`src/rtl/seg7_scan_ctrl.sv`:
```
// Scan controller for a common-anode 7-segment bank: one shared BCD decoder is
// sequenced across DIGITS anodes, with a blank gap at the start of every slot.
module seg7_scan_ctrl #(
    parameter int DIGITS    = 8,
    parameter int SLOT_CYC  = 100000,
    parameter int BLANK_CYC = 1000
) (
    input  logic                clk_i,
    input  logic                rst_i,
    input  logic [4*DIGITS-1:0] value_i,
    input  logic                load_i,
    input  logic [DIGITS-1:0]   digit_en_i,
    input  logic                lzb_i,
    output logic [DIGITS-1:0]   digit_o,
    output logic [6:0]          hex_o,
    output logic                frame_o
);

    localparam int IW = $clog2(DIGITS);
    localparam int CW = $clog2(SLOT_CYC);

    localparam logic [IW-1:0]     IDX_LAST       = IW'(DIGITS - 1);
    localparam logic [CW-1:0]     CNT_BLANK_LAST = CW'(BLANK_CYC - 1);
    localparam logic [CW-1:0]     CNT_SLOT_LAST  = CW'(SLOT_CYC - 1);
    localparam logic [DIGITS-1:0] DIG_ONE        = DIGITS'(1);

    typedef enum logic {
        ST_BLANK,
        ST_SHOW
    } state_e;

    state_e                   state_q, state_d;
    logic [CW-1:0]            cnt_q, cnt_d;
    logic [IW-1:0]            idx_q, idx_d;
    logic [DIGITS-1:0][3:0]   shadow_q, shadow_d;
    logic [DIGITS-1:0]        digit_q, digit_d;
    logic [6:0]               hex_q, hex_d;
    logic                     frame_q, frame_d;
    logic [DIGITS-1:0]        visible;

    // Active-low {g,f,e,d,c,b,a}; non-decimal codes blank the segments.
    function automatic logic [6:0] decode(input logic [3:0] bcd);
        case (bcd)
            4'd0:    decode = 7'b1000000;
            4'd1:    decode = 7'b1111001;
            4'd2:    decode = 7'b0100100;
            4'd3:    decode = 7'b0110000;
            4'd4:    decode = 7'b0011001;
            4'd5:    decode = 7'b0010010;
            4'd6:    decode = 7'b0000010;
            4'd7:    decode = 7'b1111000;
            4'd8:    decode = 7'b0000000;
            4'd9:    decode = 7'b0010000;
            default: decode = 7'b1111111;
        endcase
    endfunction

    // Slot sequencing: timing never depends on data, masks or blanking.
    always_comb begin
        // NOTE: every output of a combinational block gets a default first, so no path leaves it unassigned and infers a latch.
        state_d = state_q;
        cnt_d   = cnt_q + 1'b1;
        idx_d   = idx_q;
        frame_d = 1'b0;
        case (state_q)
            ST_BLANK: begin
                if (cnt_q == CNT_BLANK_LAST) begin
                    state_d = ST_SHOW;
                end
            end
            ST_SHOW: begin
                if (cnt_q == CNT_SLOT_LAST) begin
                    state_d = ST_BLANK;
                    cnt_d   = '0;
                    idx_d   = (idx_q == IDX_LAST) ? '0 : idx_q + 1'b1;
                    frame_d = (idx_q == IDX_LAST);
                end
            end
            default: state_d = ST_BLANK;
        endcase
    end

    // Digit k is leading-blanked when it and every digit above it are zero.
    always_comb begin : vis_calc
        logic all_zero;
        all_zero = 1'b1;
        visible  = '0;
        for (int k = DIGITS - 1; k >= 0; k--) begin
            all_zero   = all_zero && (shadow_q[k] == 4'd0);
            visible[k] = digit_en_i[k] && !(lzb_i && (k != 0) && all_zero);
        end
    end

    always_comb begin
        shadow_d = load_i ? value_i : shadow_q;
        digit_d  = '1;
        hex_d    = 7'b1111111;
        if (state_d == ST_SHOW && visible[idx_d]) begin
            digit_d = ~(DIG_ONE << idx_d);
            hex_d   = decode(shadow_q[idx_d]);
        end
    end

    always_ff @(posedge clk_i or posedge rst_i) begin
        if (rst_i) begin
            state_q  <= ST_BLANK;
            cnt_q    <= '0;
            idx_q    <= '0;
            // NOTE: the shadow is a handful of flops, not a RAM, so it is cleared by reset like the rest of the state.
            shadow_q <= '0;
            digit_q  <= '1;
            hex_q    <= 7'b1111111;
            frame_q  <= 1'b0;
        end else begin
            // NOTE: sequential state uses non-blocking assignments so every flop samples pre-edge values.
            state_q  <= state_d;
            cnt_q    <= cnt_d;
            idx_q    <= idx_d;
            shadow_q <= shadow_d;
            digit_q  <= digit_d;
            hex_q    <= hex_d;
            frame_q  <= frame_d;
        end
    end

    assign digit_o = digit_q;
    assign hex_o   = hex_q;
    assign frame_o = frame_q;

endmodule
```
`config.mk`:
```
export PLATFORM = asap7
export DESIGN_NAME = seg7_scan_ctrl
export DESIGN_NICKNAME = d
export VERILOG_FILES = /design/src/rtl/seg7_scan_ctrl.sv
export SDC_FILE = /design/constraint.sdc
export NUM_CORES = 1
export LEC_CHECK = 0
export ABC_CLOCK_PERIOD_IN_PS = 970
export BUFFER_PORTS_ARGS = -buffer_cell BUFx3_ASAP7_75t_R
export CAP_MARGIN = 0
export CORE_MARGIN = 2
export CORE_UTILIZATION = 40
export CORNER = WC
export CTS_CLUSTER_SIZE = 25
export DETAILED_ROUTE_END_ITERATION = 16
export HOLD_SLACK_MARGIN = 5.0
export PLACE_DENSITY = 0.69
export SYNTH_ARGS = -nofsm -noshare
export SYNTH_HDL_FRONTEND = slang
export SYNTH_SLANG_ARGS = --single-unit
export TNS_END_PERCENT = 30
```
`constraint.sdc`:
```
# times in ps, capacitances in fF
create_clock -name clk_i -period 970 [get_ports clk_i]
set_input_delay 0 -clock clk_i [delete_from_list [all_inputs] [get_ports clk_i]]
set_output_delay 0 -clock clk_i [all_outputs]
set_load 5 [all_outputs]
```
=== Yosys cells after proc, flatten, opt, wreduce, memory -nomap -nowiden ===
Memories as Yosys holds them, arrays and structs flattened.
Cells that the tools add are included.

* Bits in registers: 69
* Bits in latches: 0
* RAM bits: 0
* ROM bits: 112
* Input bits: 44
* Output and inout port bits: 16
* Logic and storage cells: 75
* Memories: 1

* $add $sub $neg: 2
* Multipliers: 0
* Divide/modulo/power cells: 0
* Order comparisons: 1
* Equal/unequal tests: 3
* Shifts and indexed selects: 1
* Mux-type cells: 16
* Bitwise logic cells: 2
* Reductions and logical operators: 35

{| class="wikitable"
|+ Memory list
! name !! depth !! bits a word !! read ports !! clocked after memory_dff !! wr ports !! RTL line !! RTL
|-
| (no name shown) || 16 || 7 || 1 || 0 || 0 || 43 || <nowiki>case (bcd)</nowiki>
|}

{| class="wikitable"
|+ Operators with widths
! kind !! count
|-
| 17-bit two-way mux || 2
|-
| 4-bit logical NOT || 7
|-
| 1-bit logical AND || 21
|-
| 17-bit by 1-bit adder with 17-bit output (second input constant) || 1
|-
| 17-bit by 10-bit == test with 1-bit output (second input constant) || 1
|-
| 17-bit == test (second input constant) || 1
|-
| 4-bit binary-select mux with 3-bit select || 1
|-
| 3-bit two-way mux || 3
|-
| 8-bit two-way mux || 1
|-
| 8-bit NOT || 1
|-
| 1-bit by 3-bit << shifter with 8-bit output (first input constant) || 1
|-
| 1-bit logical NOT || 7
|-
| 7-bit two-way mux || 1
|-
| 1-bit two-way mux || 5
|-
| 3-bit by 4-bit less-than comparator with 1-bit output (second input constant) || 1
|-
| 4-bit two-way mux || 1
|-
| 3-bit by 1-bit adder with 3-bit output (second input constant) || 1
|-
| 1-bit binary-select mux with 3-bit select || 1
|-
| 3-bit == test (second input constant) || 1
|-
| 1-bit case mux with 2 select lines || 1
|-
| 1-bit NOT || 1
|}

=== Logic depth before layout (Yosys ltp) ===
Gate-level depths: netlist of run 1.

* Depth after elaboration: 14
* Gate-level depth with buffers: 9
* Depth with buffers taken out: 9

=== Worst setup path before layout of run 1 ===
Ideal clock, no wire load.

* Path kind: reg2reg
* Start: register cnt_q[0]
* End: register cnt_q[15]
* Library setup time: 33.9 ps
* Data arrival time: 616.0 ps
* Required time: 936.1 ps
* Setup slack: 320.1 ps
* Stages on the path, launching flop included: 10
* Path buffers: 1
* Cell sequence: DFFASRHQNx1 -> OR5x1 -> BUFx2 -> OR4x1 -> OR3x1 -> OR2x2 -> OR3x1 -> OR3x1 -> XOR2x2 -> AND2x2

* Longest elaborated chain between the ends: 3
* Elaborated cells on any way between the ends: 4
* Those cells by class: add/sub: 1; eq/ne: 1; mux: 2

{| class="wikitable"
|+ Ends and longest elaborated chain
! what !! RTL line !! RTL
|-
| start, declared || 33 || <nowiki>logic [CW-1:0] cnt_q, cnt_d;</nowiki>
|-
| start signal, assigned || 117 || <nowiki>cnt_q <= cnt_d;</nowiki>
|-
| 17-bit by 1-bit adder with 17-bit output or 17-bit == test (tied branches) || 62, 72 ||
|-
| 17-bit two-way mux || 72 || <nowiki>if (cnt_q == CNT_SLOT_LAST) begin</nowiki>
|-
| 17-bit two-way mux * || 65 || <nowiki>case (state_q)</nowiki>
|-
| net cnt_d[15] || 33 ||
|}

Mark *: on every way through the listed nets, which the timed path passes. The rest lies on a longest branch.
A chain may end at the register's enable or synchronous reset.

=== Worst setup path in the final report of run 1 ===
* Start: register idx_q[1]
* End: register hex_q[3], in the netlist hex_o[3]

* Longest elaborated chain between the ends: 8
* Elaborated cells on any way between the ends: 12
* Those cells by class: add/sub: 1; eq/ne: 1; mux: 8; reduce/logical: 1; memory: 1

{| class="wikitable"
|+ Ends and longest elaborated chain
! what !! RTL line !! RTL
|-
| start, declared || 34 || <nowiki>logic [IW-1:0] idx_q, idx_d;</nowiki>
|-
| start signal, assigned || 118 || <nowiki>idx_q <= idx_d;</nowiki>
|-
| 3-bit by 1-bit adder with 3-bit output or 3-bit == test (tied branches) || 75 || <nowiki>idx_d = (idx_q == IDX_LAST) ? '0 : idx_q + 1'b1;</nowiki>
|-
| 3-bit two-way mux * || 75 ||
|-
| 3-bit two-way mux * || 72 ||
|-
| 3-bit two-way mux * || 65 ||
|-
| net idx_d[2] || 34 ||
|-
| 4-bit binary-select mux with 3-bit select or 1-bit binary-select mux with 3-bit select (tied branches) || 100, 98 ||
|-
| 4-bit two-way mux (implied by the code) or 1-bit two-way mux (tied branches) || 100, 98 ||
|-
| memory read 16 x 7 bit or 1-bit logical AND (tied branches) || -- ||
|-
| 7-bit two-way mux * || 98 || <nowiki>if (state_d == ST_SHOW && visible[idx_d]) begin</nowiki>
|-
| net hex_d[3] || 37 || <nowiki>logic [6:0] hex_q, hex_d;</nowiki>
|-
| end signal, assigned || 112 || <nowiki>hex_q <= 7'b1111111;</nowiki>
|-
| end signal, assigned || 121 || <nowiki>hex_q <= hex_d;</nowiki>
|-
| end, declared || 37 ||
|}

Mark *: on every way through the listed nets, which the timed path passes. The rest lies on a longest branch. The select of a mux whose other input is x is not followed.

==> results of run 1 <==
cells by family after synthesis:
group / share of synthesized area [%]
other cells: 0.0779
simple gates: 24.6
flops: 46.6
buf+inv: 4.85
compound gates: 20.8
xor+xnor: 3.14
metal layers:
layer | wire length [um] | share of wire (%)
M2 | 451 | 38
M3 | 599 | 50
M4 | 114 | 9.5
M5 | 33 | 2.8
M6 | 1 | 0.083
M7 | 0 | 0
layout by cell type, fill, tap and decap left out, drive strengths merged:
master / n
BUF: 174
DFFASRHQN: 69
TIEHI: 69
NAND2: 49
OA21: 41
INV: 41
AND2: 20
OR3: 14
AO21: 12
OR4: 10
AND3: 10
OAI21: 10
NOR2: 10
OA211: 9
AND4: 8
OR2: 8
AOI21: 7
OR5: 6
AO31: 6
XOR2: 6
XNOR2: 5
AND5: 5
OA222: 2
OA22: 2
AOI22: 2
NAND3: 2
AO221: 2
AO22: 2
OA31: 1
AO32: 1
AOI211: 1
worst min-delay path by stage:
stage,from,to,cells after the start
final,rst_i,cnt_q[1],4
after global routing,load_i,shadow_q[13],4
after CTS,rst_i,cnt_q[1],4
after detailed placement,value_i[24],shadow_q[24],2
after global placement,value_i[19],shadow_q[19],2
after floorplan,value_i[27],shadow_q[27],1
state kept, by name (all words and copies together) (netlist names):
signal and count:
state_q 1, idx_q 3, cnt_q 17, hex_o 7
shadow_q 32, digit_o 8, frame_o 1
synthesized netlist by cell type, types with 2 or more instances:
library cell	count
XOR2x2	6
XNOR2x2	5
OR3x1	14
OA21x2	41
AND4x1	8
DFFASRHQNx1	69
AOI22x1	2
AO21x1	12
OR2x2	8
AND5x1	3
AND5x2	2
INVx1	40
AOI21x1	7
OR5x1	6
BUFx2	12
OA22x2	2
AO221x1	2
AND2x2	18
OA211x2	9
NAND2x1	47
AND2x4	2
AO31x2	6
OR4x1	10
OA222x2	2
NAND2x2	2
AND3x1	10
NAND3x1	2
NOR2x1	9
OAI21x1	10
what timing repair did:
| action | 4_1_cts | 5_1_grt |
|---|---|---|
| hold buffers | 98 | 0 |
| resized for setup | 0 | 0 |
| endpoints found under the hold margin | 72 | 0 |
cell type report:
type                    instances  share of cell area, %
clock buffers                  14                   2.33
well taps                      86                   3.34
inverters                      41                   2.54
tie cells                      69                   4.02
multi-input cells             251                   36.3
repair buffers                160                   16.7
flip-flops and latches         69                   34.8
where the power goes:
group | switching, mW | total, mW | internal [mW] | leakage (nW)
Clock | 0.0208 | 0.0468 | 0.0259 | 30.9
Sequential | 0.00294 | 0.0568 | 0.0537 | 174
Combinational | 0.0103 | 0.0250 | 0.0141 | 577
worst max-delay path: cells and delay by family (launching register included):
family                 cells  cell delay (ps)
flip-flops                 1               88
buffers and inverters      3              198
XOR/XNOR                   1               70
AND/OR/NAND/NOR            3              212
AO/OA/AOI/OAI              2               86
==> metrics.md, run 1 <==
| Metric | Value |
|---|---|
| Status | finished, final reports clean |
| Storage cell area | ~26 um^2 |
| Die height | roughly 16 um |
| Final hold vios | 0 |
| #FFs+latches synth | between 60 and 70 |
| Post CTS Setup Buffer Count | 0 |
| Port bufs | 59 |
| Yosys top cell by area | DFFASRHQNx1 |
| Grt total ovfl | 0 |
| Placed cell area | between 60 and 70 um^2 |
| Gate Count Post-Synth | 374 |
| Synth-to-Final Area Change | 33.7% |
| Core area | 137 um^2 |
| Busiest grt layer | M2 |
| WP data arrival | roughly 750 ps |
| Slew @ Worst Pin | 233 ps |
| Place WS | around 290 ps |
| Pins over their slew limit | 0 |
| Largest net degree at the start of global routing | 42 |
| Fill cells | between 600 and 700 |
| Cells after DPL | 578 |
| Clock edge transition at the registers on the reported setup and hold paths | 31 ps |
| TNS Setup | 0 ps |
| Die span in x | approximately 16 um |
| Clock Tree Root | BUFx4 |
| RSZ-0062 raised after global routing | false |
| Antenna diode count | 0 |
| Yosys warns | 1 |
| Crit. End Element | flip-flop |
| All-layer global routing usage | 5.96% |
| DRC | 0 |
| Critical path class | reg -> reg |
| M3 Use GR | about an eighth |
| Htree depth | 3 |
| Total CTS buffers | 9 |
| Global-route wire length before repair | approximately 1900 um |
| Final Cell Area | about 75 um^2 |
| Ys flop type | DFFASRHQNx1 |
| Main area contributors after synthesis | DFFASRHQNx1 47%, OA21x2 7.5%, NAND2x1 7.3%, INVx1 3.1%, AND2x2 2.8% |
| Async SR Flop Fraction | between 90% and 100% |
| Vias | 4270 |
| Area of the die | 251 um^2 |
| Worst path required time | approximately 1000 ps |
| GP Congestion | between 0.6 and 0.7 |
| Crit path time final | between 600 and 700 ps |
| Starting density of the core | between 40 and 50% |
| Vias in the first global route | roughly 4100 |
| Critical Path Fanout Max | 22 |
| Fin nets | between 600 and 700 |
| Final WL | between 1000 and 1500 um |
| Final ANT Viol Nets | 0 |
| Reg2Reg Depth | 9 |
| Routed wire per std cell | about 1.7 um |
| Tcrit/Tclk final | 71.3% |
| Row cnt | between 40 and 50 |
| Vias per cell | approximately 6.2 |
| Critical Path Start | idx_q[1] |
| Layout Utilization | a little over half |
| Fmax | approximately 1400 MHz |
| Post-synth top area share | around 47% |
| R2R setup slack | around 280 ps |
| Worst r2r dst | hex_o[3] |
| DR pass1 iterations | 4 |
| M4 GRT Util | 2.59% |
| Avg Synthesized Cell Area | 0.150 um^2 |
| Slowest stage delay, CP | approximately 100 ps |
| Leak Pwr | about 780 nW |
| Hold Crit Class | in -> async |
| Setup crit end | hex_o[3] |
| Worst r2r src | idx_q[1] |
| Max-slew headroom | 27.3% |
| Clock Path Buffers | 2 |
| Worst hold slack | 3.97 ps |
| DR iter-0 viols | approximately 120 |
| I/O pin count | 60 |
| Post-synthesis sequential area ratio | 46.6% |
| CTS tree | built |
| Final setup margin | roughly 280 ps |
| Startpoint types | flip-flop |
| Hpwl dp | around 900 um |
| Final Setup Violations | 0 |
| Pwr dens | about 1700 nW/um^2 |
| Clk_skew | ~6.2 ps |
| Finished Layout Cells | ~700 |
| M2 Use GR | approximately an eighth |
| Multi-input logic area | 27.2 um^2 |
| Yosys cell types | 37 |
| Number of clock sinks | 69 |
| Cell Chain, Critical Path | BUFx2 > INVx1 > AND5x2 > XNOR2x2 > INVx5 > OR4x1 > NAND2x2 > OA211x2 > AO221x1 |
| Worst VDD drop | between 1 and 1.5 mV |
| MaxCap Viol Count | 0 |
| Clock Latency Late Sink | 90 ps |
| Mapped cell area | approximately 56 um^2 |
| Worst path slowest cell | INVx1 |
| Fraction of layout instances using a drive strength above 1 | 46.9% |
| Overall power | 129 uW |
(Power assumes the default switching activity.)
==> inputs of run 2 (changes only) <==
ABC_CLOCK_PERIOD_IN_PS = 680   (was 970)
clock period = 680 ps   (was 970 ps; I/O delays follow)
==> run 2 against run 1 <==
  * Critical path depth shrank 1
  * Sequential power increased by 43%
  * Power up 39%
  * Non-clock buffer count increased by 10
  * Via count is 2.1% higher
  * Flip-flop and latch count did not move
  * Largest power group unchanged
  * Routed wire length grew 4.3%
  * Final cell count rose by 1.4%
  * Sequential share of layout area down 0.26 points
==> metrics.md, run 2 (synthesis gave the netlist of run 1 again) <==
| Metric | Value |
|---|---|
| Status | finished, final reports clean |
| Critical path class | reg -> reg |
| Final Cell Area | 75.7 um^2 (+0.76%) |
| MaxCap Viol Count | 0 (unchanged) |
| Area of the die | 251 um^2 (unchanged) |
| DR iter-0 viols | 122 (+5.2%) |
| DRC | 0 (unchanged) |
| Final ANT Viol Nets | 0 (unchanged) |
| Clock edge transition at the registers on the reported setup and hold paths | 33 ps (+2 ps) |
| Global-route wire length before repair | 2030 um (+3.9%) |
| Antenna diode count | 0 (unchanged) |
| Combinational power share | 20.0% (+0.5 points) |
| Delay-heaviest family, CP | simple AND/OR/NAND/NOR gates |
| Htree depth | 3 (unchanged) |
| Worst VDD drop | 0.921 mV (-9.5%) |
| Clock Path Buffers | 2 (unchanged) |
| Int Pwr | 129 uW (+37%) |
| Final WL | 1250 um (+4.3%) |
| Final hold vios | 0 (unchanged) |
| Fmax | 1530 MHz (+6.1%) |
| Die span in x | 15.8 um (unchanged) |
| WP data arrival | 733 ps (-18 ps) |
| Routed wire per std cell | 1.79 um (+2.8%) |
| Sw Ratio | 27.5% (+0.96 points) |
| Commonest cells after routing, fill and taps aside | 112 x BUFx2, 69 x DFFASRHQNx1, 69 x TIEHIx1 |
| Most common cell after layout, fill and taps aside | BUFx2 |
| RSZ-0062 raised after global routing | false |
| Top reg by flops | shadow_q |
| I/O pin count | 60 (unchanged) |
| Hold Crit Class | in -> async |
| Number of clock sinks | 69 (unchanged) |
| Tcrit/Tclk final | 95.9% (+25 points) |
| DR pass1 iterations | 4 (unchanged) |
| Clk pwr share | 34.5% (-1.9 points) |
| Fraction of layout instances using a drive strength above 1 | 47.7% (+0.87 points) |
| Crit. End Element | flip-flop |
| Layout Utilization | 55.4% (+0.42 points) |
| Worst Path Buf+Inv | 0 (-3) |
| Clk_skew | 6.56 ps (+0.409 ps) |
| Hpwl dp | 928 um (+3.7%) |
| Grt total ovfl | 0 (unchanged) |
| Placed cell area | 66.8 um^2 (+0.88%) |
| Worst path slowest cell | DFFASRHQNx1 |
| Vias per cell | 6.23 (+0.67%) |
| Cell Chain, Critical Path | OR2x2 > OR5x1 > OR4x1 > NAND2x2 > OA222x2 > AOI22x1 > OA211x2 > AO221x1 |
| Psw | 49.0 uW (+44%) |
| Fill cells | 642 (-7.5%) |
| Vias | 4361 (+2.1%) |
| Clock Tree Root | BUFx4 |
| Synth-to-Final Area Change | 34.7% |
| TNS Setup | 0 ps (unchanged) |
| Pwr dens | 2360 nW/um^2 (+38%) |
| Slowest stage delay, CP | 122 ps (+19 ps) |
| All-layer global routing usage | 6.24% (+0.27 points) |
| Port bufs | 59 (unchanged) |
| Leak Pwr | 793 nW (+1.5%) |
| Critical Path Fanout Max | 9 (-59%) |
| Worst path required time | 761 ps (-269 ps) |
| Largest net degree at the start of global routing | 48 (+14%) |
| Row cnt | 43 (unchanged) |
| Starting density of the core | 41.1% (unchanged) |
| Final Setup Violations | 0 (unchanged) |
| Total CTS buffers | 9 (unchanged) |
| GP Congestion | 0.568 (-5.5%) |
| Sequential Power Share | 45.4% (+1.2 points) |
| Core area | 137 um^2 (unchanged) |
| Crit path time final | 652 ps (-39.6 ps) |
| Fin nets | 655 (+1.6%) |
| CTS tree | built |
| Max FFs per register | 32 (unchanged) |
| Startpoint types | flip-flop |
| Max-slew headroom | 22.1% (-5.2 points) |
| Post-CTS sizing | 0 (unchanged) |
| Clock Latency Late Sink | 91 ps (about the same) |
| Slew @ Worst Pin | 249 ps (+16.6 ps) |
| Pins over their slew limit | 0 (unchanged) |
| Vias in the first global route | 4132 (+1.9%) |
| Die height | 15.8 um (unchanged) |
run 2: cell count changes in the layout (fill, tap and decap cells not counted):
cell	before	now
INVx3	2	3
BUFx2	102	112
BUFx8	2	3
BUFx10	2	0
run 2: path summary, 6_finish.rpt:
kind                                  start  slack, ps      endpoint  depth (start not counted)
min in group clk_i              value_i[28]         16  shadow_q[28]                          5
worst min-delay path                  rst_i         11    digit_o[6]                          5
max in group asynchronous             rst_i        485   shadow_q[6]                          6
worst min register to register     cnt_q[0]         96      cnt_q[0]                          0
worst max register to register    cnt_q[16]         28      hex_o[3]                          8
worst max-delay path              cnt_q[16]         28      hex_o[3]                          8
run 2: area by class of cell:
type	instances	area (um^2)	share of cell area (%)
clock inverter	1	0.0729	0.0963
sequential	69	26.2	34.6
tie	69	3.02	3.99
tap	86	2.51	3.31
inverter	41	1.91	2.52
clock buffer	13	1.52	2.00
multi-input combinational	251	27.2	36.0
timing repair buffer	170	13.3	17.5
run 2: power by group through the flow:
stage                     Clock [mW]  Sequential, mW  Combinational [mW]
after floorplan                    0          0.0821              0.0197
after global placement             0          0.0829              0.0259
after detailed placement           0          0.0829              0.0261
after CTS                     0.0628          0.0810              0.0353
after global routing          0.0658          0.0812              0.0376
final                         0.0616          0.0810              0.0357
run 2: repair_timing:
action                    in CTS  in global routing
hold buffers                 100                  0
hold endpoints to repair      65                  0
setup buffers                  0                  0
run 2: per-layer routing:
| layer | up-vias | wire (um) | global-route usage [%] |
|---|---|---|---|
| M1 | 1702 | - | - |
| M2 | 2396 | 462 | 13.2 |
| M3 | 227 | 622 | 12.7 |
| M4 | 36 | 122 | 2.38 |
| M5 | 0 | 42 | 2.16 |
| M6 | 0 | 0 | 0 |
| M7 | - | 0 | 0 |
run 2: worst register-to-register path: cells and delay by family (launching register included):
| family | cells | stage delay (ps) |
|---|---|---|
| and+or+nand+nor | 4 | 309 |
| AOI/OAI and AO/OA | 4 | 211 |
| DFF | 1 | 122 |
run 2: per-stage QoR:
stage	total power, mW	hold slack [ps]	cells	setup slack [ps]
after floorplan	0.102	14.8	442	30.1
after global placement	0.109	37.8	586	47.7
after detailed placement	0.109	38.1	586	37.4
after CTS	0.179	10.8	700	31.1
after global routing	0.185	9.67	700	16.6
final	0.178	11.4	700	27.8
==> inputs of run 3 (changes only) <==
==> constraint.sdc (replaced) <==
# times in ps, capacitances in fF
create_clock -name clk_i -period 680 [get_ports clk_i]
set_input_delay 34 -clock clk_i [delete_from_list [all_inputs] [get_ports clk_i]]
set_output_delay 34 -clock clk_i [all_outputs]
set_load 5 [all_outputs]
==> run 3 against run 2 <==
  * First-iteration DRC count rose by 58%
  * Sequential power is essentially flat
  * Die area is the same
==> metrics.md, run 3 (synthesis gave the netlist of run 1 again) <==
| Metric | Value |
|---|---|
| Slew @ Worst Pin | 225 ps (-24.3 ps) |
| Crit path time final | 650 ps (-2.14 ps) |
| R2R setup slack | 30 ps (+2 ps) |
| Final WL | 1200 um (-4.0%) |
| Vias | 4091 (-6.2%) |
| Synth-to-Final Area Change | 30.4% |
| Clock Path Buffers | 2 (unchanged) |
| WP data arrival | 710 ps (-23 ps) |
| Row cnt | 43 (unchanged) |
| Area of the die | 251 um^2 (unchanged) |
| Max FFs per register | 32 (unchanged) |
| TNS Setup | 0 ps (unchanged) |
| Post-CTS sizing | 0 (unchanged) |
| Sw Ratio | 27.1% (-0.32 points) |
| Fraction of layout instances using a drive strength above 1 | 44.7% (-3.1 points) |
| Int Pwr | 129 uW (+0.27%) |
| DR iter-0 viols | 193 (+58%) |
| Clock edge transition at the registers on the reported setup and hold paths | 34 ps (about the same) |
| Place WS | 40.6 ps (+3.23 ps) |
| Final Setup Violations | 0 (unchanged) |
| Starting density of the core | 41.1% (unchanged) |
| Grt total ovfl | 0 (unchanged) |
| Htree depth | 3 (unchanged) |
| Largest net degree at the start of global routing | 48 (unchanged) |
| Final hold vios | 0 (unchanged) |
| Leak Pwr | 764 nW (-3.7%) |
| MaxCap Viol Count | 0 (unchanged) |
| CTS tree | built |
| DRC | 0 (unchanged) |
| Critical Path Fanout Max | 9 (unchanged) |
| Hpwl dp | 923 um (-0.51%) |
| Fin nets | 620 (-5.3%) |
| Psw | 48.3 uW (-1.3%) |
| Max-slew headroom | 29.7% (+7.6 points) |
| Number of clock sinks | 69 (unchanged) |
| Most common cell after layout, fill and taps aside | BUFx2 |
| Post CTS Setup Buffer Count | 0 (unchanged) |
| Setup crit end | hex_o[3] |
| Global-route wire length before repair | 1900 um (-6.2%) |
| Worst r2r src | cnt_q[16] |
| Core area | 137 um^2 (unchanged) |
| I/O pin count | 60 (unchanged) |
| Critical path class | reg -> reg |
| Tcrit/Tclk final | 95.6% (-0.31 points) |
| Clock Latency Late Sink | 92 ps (about the same) |
| Combinational power share | 17.5% (-2.5 points) |
| Pwr dens | 2430 nW/um^2 (+3.1%) |
| Port bufs | 59 (unchanged) |
| Sequential Power Share | 45.5% (about the same) |
| Die span in x | 15.8 um (unchanged) |
| Commonest cells after routing, fill and taps aside | 79 x BUFx2, 69 x DFFASRHQNx1, 69 x TIEHIx1 |
| Crit. End Element | flip-flop |
| Pins over their slew limit | 0 (unchanged) |
| Clk_skew | 7.52 ps (+0.958 ps) |
| Status | finished, final reports clean |
| GP Congestion | 0.566 (-0.39%) |
| Antenna diode count | 0 (unchanged) |
| Startpoint types | flip-flop |
| Clk pwr share | 37.0% (+2.5 points) |
| Routed wire per std cell | 1.80 um (+0.90%) |
| RSZ-0062 raised after global routing | false |
| Final ANT Viol Nets | 0 (unchanged) |
| DR pass1 iterations | 4 (unchanged) |
| Worst path required time | 740 ps (-21 ps) |
| Vias per cell | 6.14 (-1.4%) |
| Hold Crit Class | in -> async |
| Reg2Reg Depth | 8 (unchanged) |
| Fmax | 1540 MHz (+0.33%) |
| Worst VDD drop | 0.997 mV (+8.3%) |
| Die height | 15.8 um (unchanged) |
| Critical Path Start | cnt_q[16] |
| Final setup margin | 30.0 ps (+2.14 ps) |
| All-layer global routing usage | 5.91% (-0.33 points) |
| Top reg by flops | shadow_q |
| Worst r2r dst | hex_o[3] |
| Clock Tree Root | BUFx4 |
| Total CTS buffers | 9 (unchanged) |
| Vias in the first global route | 3802 (-8.0%) |
run 3: cell count changes in the layout (fill, tap and decap cells not counted), sizes merged:
| cell | delta |
|---|---|
| BUF | -33 |
| INV | -1 |
run 3: what timing repair did:
action	in CTS	in global routing
endpoints found under the hold margin	54	0
hold buffers	65	0
endpoints found under the setup margin	0	0
run 3: worst max-delay path, stage by stage, from the launching register on:
cell         delay, ps
DFFASRHQNx1        122
OR2x2               50
OR5x1              100
OR4x1              101
NAND2x2             55
OA222x2             59
AO22x2              48
OA211x2             44
AO221x1             37
run 3: layout make-up:
class                      count  area [um^2]
inverter                      41         1.91
multi-input combinational    251         27.2
clock buffer                  15         1.72
fill                         720         63.4
tie                           69         3.02
sequential                    69         26.2
tap                           86         2.51
timing repair buffer         135         10.7
run 3: worst min-delay path by stage:
stage	from	to	slack (ps)	cells after the start
after floorplan	value_i[27]	shadow_q[27]	49	1
after global placement	value_i[19]	shadow_q[19]	72	2
after detailed placement	value_i[7]	shadow_q[7]	72	2
after CTS	rst_i	shadow_q[0]	8	3
after global routing	rst_i	frame_o	6	3
final	rst_i	frame_o	6	3
run 3: stage by stage:
stage               cell area [um^2]  hold slack, ps  power (mW)  std cells  util [%]
floorplan                       59.1            48.8       0.102        442         -
global placement                66.8            71.9       0.109        586      48.9
detailed placement              66.8            72.1       0.109        586      48.9
CTS                             73.2            7.82       0.179        666      53.6
global route                    73.2            5.70       0.184        666      53.6
finish                          73.2            5.75       0.178        666      53.6
run 3: power by group through the flow:
stage	clock network [mW]	logic, mW	registers, mW
2_1_floorplan	0	0.0197	0.0821
6_report	0.0658	0.0312	0.0809
4_1_cts	0.0666	0.0311	0.0810
5_1_grt	0.0701	0.0328	0.0812
3_5_place_dp	0	0.0262	0.0829
3_3_place_gp	0	0.0259	0.0829
run 3: layer usage:
metal | part of all wire (%) | track usage [%] | routed length (um) | vias up
M1 | - | - | - | 1633
M2 | 39 | 13.1 | 465 | 2212
M3 | 47 | 11.2 | 569 | 209
M4 | 9.8 | 2.52 | 118 | 35
M5 | 3.6 | 2.26 | 43 | 2
M6 | 0.25 | 0 | 3 | 0
M7 | 0 | 0 | 0 | -
